==> config.mk <==
export PLATFORM = asap7
export DESIGN_NAME = debounce_evt_flat
export DESIGN_NICKNAME = d
export VERILOG_FILES = /design/src/rtl/debounce_pkg.sv /design/src/rtl/debounce_evt_if.sv /design/src/rtl/sync_2ff.sv /design/src/rtl/debounce_evt.sv /design/src/flat_wrapper.sv
export SDC_FILE = /design/constraint.sdc
export NUM_CORES = 1
export LEC_CHECK = 0
export BUFFER_PORTS_ARGS = -buffer_cell BUFx2_ASAP7_75t_R
export CORE_AREA = 1.2 1.2 5.3 5.5
export CORNER = TC
export DETAILED_ROUTE_END_ITERATION = 8
export DIE_AREA = 0 0 6.5 6.7
export PLACE_DENSITY = 0.71
export SLEW_MARGIN = 0
export SYNTH_ARGS = -nofsm -noshare
export SYNTH_HDL_FRONTEND = slang
export SYNTH_SLANG_ARGS = --single-unit
==> constraint.sdc <==
# times in ps, capacitances in fF
create_clock -name CLK -period 160 [get_ports CLK]
set_input_delay 32 -clock CLK [delete_from_list [all_inputs] [get_ports CLK]]
set_output_delay 32 -clock CLK [all_outputs]
set_load 2 [all_outputs]
==> src/rtl/debounce_pkg.sv <==
// Shared types and elaboration helpers for the debounce/event conditioner.
package debounce_pkg;

    typedef enum logic {
        STABLE = 1'b0,
        CHECK  = 1'b1
    } db_state_e;

    localparam int DB_CYCLES_MIN = 1;
    localparam int DB_CYCLES_MAX = 255;

    // Counter must be able to hold DB_CYCLES itself.
    function automatic int cnt_width(input int n);
        return $clog2(n + 1);
    endfunction

    function automatic bit db_cycles_ok(input int n);
        return (n >= DB_CYCLES_MIN) && (n <= DB_CYCLES_MAX);
    endfunction

endpackage

==> src/rtl/debounce_evt_if.sv <==
// Pad-side and consumer-side signals of one debounce channel.
interface debounce_evt_if;
    logic A;
    logic Y;
    logic RISE;
    logic FALL;
    logic EVT_VALID;
    logic EVT_DIR;
    logic EVT_ACK;
    logic OVERRUN;
    logic OVR_CLR;

    modport master (
        output A, EVT_ACK, OVR_CLR,
        input  Y, RISE, FALL, EVT_VALID, EVT_DIR, OVERRUN
    );

    modport slave (
        input  A, EVT_ACK, OVR_CLR,
        output Y, RISE, FALL, EVT_VALID, EVT_DIR, OVERRUN
    );
endinterface

==> src/rtl/sync_2ff.sv <==
// Two-flop synchronizer for asynchronous pad inputs, reset to a chosen level.
module sync_2ff #(
    parameter logic RST_VAL = 1'b0
) (
    input  logic clk,
    input  logic rst_n,
    input  logic d,
    output logic q
);
    logic s1_q, s2_q;

    always_ff @(posedge clk or negedge rst_n) begin
        if (!rst_n) begin
            s1_q <= RST_VAL;
            s2_q <= RST_VAL;
        end else begin
            s1_q <= d;
            s2_q <= s1_q;
        end
    end

    assign q = s2_q;
endmodule

==> src/rtl/debounce_evt.sv <==
// Debounced level with one-cycle edge pulses, an ACK'd edge event and a
// sticky overrun flag. Every output is a flop.
module debounce_evt
    import debounce_pkg::*;
#(
    parameter int   DB_CYCLES = 4,
    parameter logic RESET_VAL = 1'b0
) (
    input  logic          CLK,
    input  logic          R,
    debounce_evt_if.slave bus
);
    localparam int              CNT_W    = cnt_width(DB_CYCLES);
    localparam logic [CNT_W-1:0] CNT_LAST = CNT_W'(DB_CYCLES - 1);

    if (!db_cycles_ok(DB_CYCLES)) begin : g_bad_db_cycles
        $error("debounce_evt: DB_CYCLES out of range 1..255");
    end

    logic             sync2;
    db_state_e        state_q, state_d;
    logic [CNT_W-1:0] cnt_q, cnt_d;
    logic             y_q, y_d;
    logic             rise_q, rise_d, fall_q, fall_d;
    logic             evt_valid_q, evt_valid_d;
    logic             evt_dir_q, evt_dir_d;
    logic             overrun_q, overrun_d;
    logic             flip;

    sync_2ff #(.RST_VAL(RESET_VAL)) u_sync (
        .clk   (CLK),
        .rst_n (R),
        .d     (bus.A),
        .q     (sync2)
    );

    always_comb begin
        state_d = state_q;
        cnt_d   = cnt_q;
        flip    = 1'b0;
        case (state_q)
            STABLE: begin
                cnt_d = '0;
                if (sync2 != y_q) begin
                    if (DB_CYCLES == 1) begin
                        flip = 1'b1;
                    end else begin
                        state_d = CHECK;
                        cnt_d   = CNT_W'(1);
                    end
                end
            end
            CHECK: begin
                if (sync2 == y_q) begin
                    // Bounce back: the count restarts from scratch.
                    state_d = STABLE;
                    cnt_d   = '0;
                end else if (cnt_q == CNT_LAST) begin
                    flip    = 1'b1;
                    state_d = STABLE;
                    cnt_d   = '0;
                end else begin
                    cnt_d = cnt_q + CNT_W'(1);
                end
            end
        endcase
        y_d    = flip ? ~y_q : y_q;
        rise_d = flip & ~y_q;
        fall_d = flip & y_q;
    end

    always_comb begin
        evt_valid_d = evt_valid_q;
        evt_dir_d   = evt_dir_q;
        overrun_d   = overrun_q & ~bus.OVR_CLR;
        if (flip) begin
            evt_valid_d = 1'b1;
            evt_dir_d   = y_d;
            // An edge landing on an unconsumed event wins over OVR_CLR.
            if (evt_valid_q && !bus.EVT_ACK) overrun_d = 1'b1;
        end else if (bus.EVT_ACK) begin
            evt_valid_d = 1'b0;
        end
    end

    always_ff @(posedge CLK or negedge R) begin
        if (!R) begin
            state_q     <= STABLE;
            cnt_q       <= '0;
            y_q         <= RESET_VAL;
            rise_q      <= 1'b0;
            fall_q      <= 1'b0;
            evt_valid_q <= 1'b0;
            evt_dir_q   <= 1'b0;
            overrun_q   <= 1'b0;
        end else begin
            state_q     <= state_d;
            cnt_q       <= cnt_d;
            y_q         <= y_d;
            rise_q      <= rise_d;
            fall_q      <= fall_d;
            evt_valid_q <= evt_valid_d;
            evt_dir_q   <= evt_dir_d;
            overrun_q   <= overrun_d;
        end
    end

    assign bus.Y         = y_q;
    assign bus.RISE      = rise_q;
    assign bus.FALL      = fall_q;
    assign bus.EVT_VALID = evt_valid_q;
    assign bus.EVT_DIR   = evt_dir_q;
    assign bus.OVERRUN   = overrun_q;
endmodule

==> src/flat_wrapper.sv <==
// flat-port wrapper written by rule: the top's interface ports become plain ports
module debounce_evt_flat import debounce_pkg::*;
#(
    parameter int   DB_CYCLES = 4,
    parameter logic RESET_VAL = 1'b0
)
  (CLK, R, bus_A, bus_EVT_ACK, bus_OVR_CLR, bus_Y, bus_RISE, bus_FALL, bus_EVT_VALID, bus_EVT_DIR, bus_OVERRUN);
  debounce_evt_if bus_i ();
  input  logic CLK;
  input  logic R;
  input wire logic [$bits(bus_i.A)-1:0] bus_A;
  input wire logic [$bits(bus_i.EVT_ACK)-1:0] bus_EVT_ACK;
  input wire logic [$bits(bus_i.OVR_CLR)-1:0] bus_OVR_CLR;
  output wire logic [$bits(bus_i.Y)-1:0] bus_Y;
  output wire logic [$bits(bus_i.RISE)-1:0] bus_RISE;
  output wire logic [$bits(bus_i.FALL)-1:0] bus_FALL;
  output wire logic [$bits(bus_i.EVT_VALID)-1:0] bus_EVT_VALID;
  output wire logic [$bits(bus_i.EVT_DIR)-1:0] bus_EVT_DIR;
  output wire logic [$bits(bus_i.OVERRUN)-1:0] bus_OVERRUN;
  assign bus_i.A = bus_A;
  assign bus_i.EVT_ACK = bus_EVT_ACK;
  assign bus_i.OVR_CLR = bus_OVR_CLR;
  assign bus_Y = bus_i.Y;
  assign bus_RISE = bus_i.RISE;
  assign bus_FALL = bus_i.FALL;
  assign bus_EVT_VALID = bus_i.EVT_VALID;
  assign bus_EVT_DIR = bus_i.EVT_DIR;
  assign bus_OVERRUN = bus_i.OVERRUN;
  debounce_evt #(.DB_CYCLES(DB_CYCLES), .RESET_VAL(RESET_VAL)) u_core (.CLK(CLK), .R(R), .bus(bus_i));
endmodule
Yosys cells after proc, flatten, opt, wreduce, memory -nomap -nowiden
Index checks and enable logic that the tools add are counted.
{"block": "word_totals", "in_bits": 5, "out_inout_bits": 6, "wordCells": 39, "register_bits": 12}
{"block": "classes", "n_eq_ne": 3, "n_bitwise": 6, "n_reduce_logical": 3, "addsub": 1, "n_mux": 16}
{"op": "two-way mux 1 bit", "count": 12}
{"op": "two-way mux 3 bit", "count": 2}
{"op": "case mux 3 bit (2 select lines)", "count": 1}
{"op": "adder 3 x 1 -> 3 bit (second input constant)", "count": 1}
{"op": "AND 1 bit", "count": 3}
{"op": "== test 3 x 2 -> 1 bit (second input constant)", "count": 1}
{"op": "inverter 1 bit", "count": 3}
{"op": "case mux 1 bit (2 select lines)", "count": 1}
{"op": "nonzero test 2 bit", "count": 1}
{"op": "== test 1 bit", "count": 1}
{"op": "logical AND 1 bit", "count": 1}
{"op": "logical NOT 1 bit", "count": 1}
{"op": "!= test 1 bit", "count": 1}

Logic depth before layout (Yosys ltp)
{"block": "depth", "depth_word": 5, "depth_mapped": 3}

Cells and area by module
A second synthesis with hierarchy kept.
{"block": "unflattened", "hier_cells": 45, "area_unflattened_um2": 7.319}
{"module": "debounce_evt", "seq_area_each_um2": 3.791, "n_inst": 1, "cells_per_inst": 40, "area_per_inst_um2": 6.371}
{"module": "sync_2ff", "seq_area_each_um2": 0.758, "n_inst": 1, "cells_per_inst": 5, "area_per_inst_um2": 0.948}

Worst setup path after synthesis
OpenSTA, ideal clock, no wires.
{"block": "synth_timing", "path_type": "register to register", "start": "register u_core.y_q, in the netlist u_core.bus.Y", "end": "register u_core.cnt_q[2]", "path_stages_with_launch": 3, "t_arrival_ps": 157.9, "slack_ps": -19.6, "period_less_slack_ps": 179.6, "cell_sequence": "DFFASRHQNx1 XOR2x2 AND4x2"}
{"block": "synth_between", "elab_chain_cells": 3}
{"element": "from (decl)", "line": "debounce_evt.sv:23", "rtl": "logic y_q, y_d;"}
{"element": "from (signal assigned)", "line": "debounce_evt.sv:99", "rtl": "y_q <= y_d;"}
{"element": "== test 1 bit", "line": "debounce_evt.sv:54", "rtl": "if (sync2 == y_q) begin"}
{"element": "two-way mux 3 bit", "line": "debounce_evt.sv:54"}
{"element": "case mux 3 bit (2 select lines)", "line": "debounce_evt.sv:41", "rtl": "case (state_q)"}
{"element": "via u_core.cnt_d[2]", "line": "debounce_evt.sv:22", "rtl": "logic [CNT_W-1:0] cnt_q, cnt_d;"}
{"element": "to (signal assigned)", "line": "debounce_evt.sv:98", "rtl": "cnt_q <= cnt_d;"}
{"element": "to (decl)", "line": "debounce_evt.sv:22"}
The timed path passes the listed nets, and every way through them passes these cells.
A chain may end at the register's enable or synchronous reset.

Final worst setup path
{"block": "layout_timing", "start": "register u_core.y_q, in the netlist u_core.bus.Y", "end": "output bus_Y"}
{"element": "to (decl)", "line": "flat_wrapper.sv:14", "rtl": "output wire logic [$bits(bus_i.Y)-1:0] bus_Y;"}
No word-level cell between the ends.

==> results.md <==
- TritonCTS created 3 clock buffers.
- The simple-gate area share of the yosys netlist is 0.174.
- In this run the static leakage power is 8.45 nW.
- In this run the standard cell core region covers 16.4 µm².
- The aggregate routed wire length is 120 µm.
- For the pin with the worst max-slew slack, the measured transition is 54.1 ps.
- The worst IR drop on VDD is 6.56 mV.
- Of the synthesized area, sequential elements account for 0.609.
- Of the total synthesized cell area, the portion taken by full adders, half adders and majority gates is 0.
- For this configuration, the core starts out at a cell density of 0.455.
- The number of warnings printed during yosys synthesis is 1.
- Counting tap cells, the placed design contains a total of 100 instances.
- The clock transition at the register clock pins on the worst setup and hold paths after CTS is 20 ps.
- The maximum number of pins on one net before global-route repair is 13.
- At the later pin of the worst-skew pair, clock insertion delay measures 39 ps.
- The H-tree depth reported by CTS is 1.
- The x dimension of the die is 6.50 µm.
- The wire length the detailed router placed on M2 is 47 µm.
- The cell count after synthesis came out at 44.
- The DRC violation count after routing is 0.
- Data on the critical path is required at its endpoint by 128 ps.
- The final antenna diode count is 0.
- For this run, the share of the core covered by cells in the final layout is 0.699.
- The design draws 0.000315 W.
- The die covers 43.6 µm².
- The smallest clock period supported by the final layout is computed as 186 ps.
- Leaving out fill and tap cells, the most frequent cell in the layout is BUFx3.
- In the global route stage, overall resource usage came out at 0.0408.
- The number of standard cells in the final layout excluding fillers is 114.
- The largest family of logic cells by synthesized area is simple AND/OR/NAND/NOR gates.
- The post-route setup TNS is -176 ps.
- TritonCTS built the clock tree.
- The count of endpoints failing hold in the final timing report is 0.
- After detailed routing, the number of vias per cell comes to 4.49.
- After floorplanning, the core was divided into 15 placement rows.
- The congestion estimate from routability-driven global placement came to 0.461.
- The remaining max-slew budget at the tightest pin is 0.831.
- In the post-route analysis, the smallest setup slack over all paths is -26.1 ps.
- Detailed placement ended at an HPWL of 86.7 µm.
- The post-detailed-route wirelength per cell is 1.05 µm.
- The critical path class is reg2out.
- Across the run, the number of max-cap violations was 0.
- The xor and xnor fraction of the mapped netlist area is 0.0430.
- The boundary pin count is 11.
- The count of final setup violators is 15.
- During placement, the flow inserted port buffers numbering 10.
- The overall die height is 6.70 µm.
- The max-slew violation count is 0.
- The total grt overflow is 0.
- The routed length on M3 is 60 µm.
- The ratio of total power to cell area is 27,500 nW/µm².
- Leaving out fill and tap cells, the most frequent cells in the layout are BUFx3 (18), DFFASRHQNx1 (12), TIEHIx1 (12).
- After synthesis the netlist holds a flip-flop and latch count of 12.
- The total vias in the final route is 512.
- Timing analysis after detailed placement gives a worst setup slack of -16.5 ps.
- The area added between synthesis and finish is 53.5%.
- For the worst flop-to-flop path, the logic depth is 3.
- The pre-antenna-repair detailed-routing pass consisted of 2 iterations.
- The first global-routing pass estimated 219 µm of wire.
- The via count of the first global-routing pass is 522.
- Along the worst path, the maximum fanout reaches 2.
- STA classifies the critical path startpoint as a register.
- The flow ran to the end, but the final reports show violations.
- The share of the clock period used by the worst path is 1.16.
- The total number of nets in the final design is 91.
- The deepest clock path buffer count is 2.
- The top routing layer in use is M5.
- The clock root buffer master is BUFx2.
- The class of the most critical hold timing path is in2async.
- For this block, the initial DRC count from the detailed router was 9.
- After detailed routing, the M4 layer carries 7 µm of wire.
- In this run the remaining antenna-violating nets after routing total 0.
- Summing every instance area after synthesis gives 7.47 µm².
- The worst setup path is captured at a primary output.
- The peak clock frequency supported by timing is 5370 MHz.
- The fraction of layout instances using a drive strength above 1 is 0.488.
- STA puts the critical path data arrival time at 154 ps.
- The clock skew is 2.60 ps.
- The clock sink total is 12.
- In this run, distinct cell masters in the synthesized netlist total 18.
- The compound-gate portion of the synthesized area is 0.0938.
- Setup repair after global routing could not meet its margin everywhere.
- The final reports fail on negative setup slack.
- Counting the fill cells in the layout gives 84.
- The mean area per synthesized cell is 0.170 µm².
## layer usage
| metal | global-route usage | up-vias |
|---|---|---|
| M3 | 0.0861 | 21 |
| M7 | 0 | - |
| M5 | 0.0123 | 0 |
| M1 | - | 208 |
| M4 | 0.0204 | 5 |
| M6 | 0 | 0 |
| M2 | 0.0802 | 278 |
## cells in the mapped netlist
cell | instances | area share
DFFASRHQNx1 | 12 | 0.61
INVx1 | 11 | 0.064
AND3x1 | 3 | 0.035
AND4x2 | 2 | 0.031
OA21x2 | 2 | 0.027
XOR2x2 | 2 | 0.043
AND2x2 | 1 | 0.012
AND5x2 | 1 | 0.039
AO21x1 | 1 | 0.012
AO32x1 | 1 | 0.016
AOI211x1 | 1 | 0.023
AOI21x1 | 1 | 0.016
INVx3 | 1 | 0.0098
NOR2x1 | 1 | 0.012
NOR2x2 | 1 | 0.020
OR2x2 | 1 | 0.012
OR4x1 | 1 | 0.014
TIEHIx1 | 1 | 0.0059
## registers in the layout, indices dropped and copies added, names as in the netlist
register / flops
u_core.bus.EVT_DIR: 1
u_core.bus.EVT_VALID: 1
u_core.bus.FALL: 1
u_core.bus.OVERRUN: 1
u_core.bus.RISE: 1
u_core.bus.Y: 1
u_core.cnt_q: 3
u_core.state_q: 1
u_core.u_sync.q: 1
u_core.u_sync.s1_q: 1
## per-stage QoR
stage,hold WS [ps],instance area [µm²]
global route,4.88,11.5
CTS,5.14,10.9
detailed placement,37.0,9.99
global placement,37.0,9.99
floorplan,10.8,7.95
finish,4.85,11.5
## worst max-delay path, cell delays in order (launching register included)
cell and delay (ps):
DFFASRHQNx1 64, BUFx3 26, INVx3 8, BUFx6f 16
## power breakdown
part | internal, W | switching, W
Combinational | 0.0000960 | 0.0000631
Clock | 0.0000194 | 0.0000260
Sequential | 0.0000915 | 0.0000186
## final timing paths
kind | start | to | slack (ps)
worst max-delay path | u_core.bus.Y | bus_Y | -26
worst min-delay path | R | u_core.cnt_q[2] | 5
worst max register to register | u_core.bus.Y | u_core.cnt_q[2] | -21
worst min register to register | u_core.u_sync.s1_q | u_core.u_sync.q | 47
max in group asynchronous | R | u_core.cnt_q[0] | 137
min in group CLK | bus_A | u_core.u_sync.s1_q | 8
## area by class of cell
| cell class | instances | area [µm²] | area share |
|---|---|---|---|
| Clock buffer | 3 | 0.219 | 0.0191 |
| Tap cell | 30 | 0.875 | 0.0763 |
| Tie cell | 12 | 0.525 | 0.0458 |
| Sequential cell | 12 | 4.55 | 0.397 |
| Multi-Input combinational cell | 19 | 2.43 | 0.212 |
| Inverter | 12 | 0.554 | 0.0483 |
| Timing Repair Buffer | 26 | 2.30 | 0.201 |
## logic make-up after synthesis
kind of cell / count (synthesis)
simple gates: 11
xor+xnor: 2
other cells: 1
compound gates: 6
flops: 12
buf+inv: 12
## what timing repair did
| action | 4_1_cts | 5_1_grt |
|---|---|---|
| hold buffers | 2 | 0 |
| hold endpoints to repair | 13 | 0 |
| resized for setup | 7 | 2 |
| setup endpoints to repair | 15 | 16 |
| gates cloned | 0 | 0 |
| setup buffers | 5 | 4 |
| pin swaps | 4 | 5 |
(Power assumes the default switching activity.)
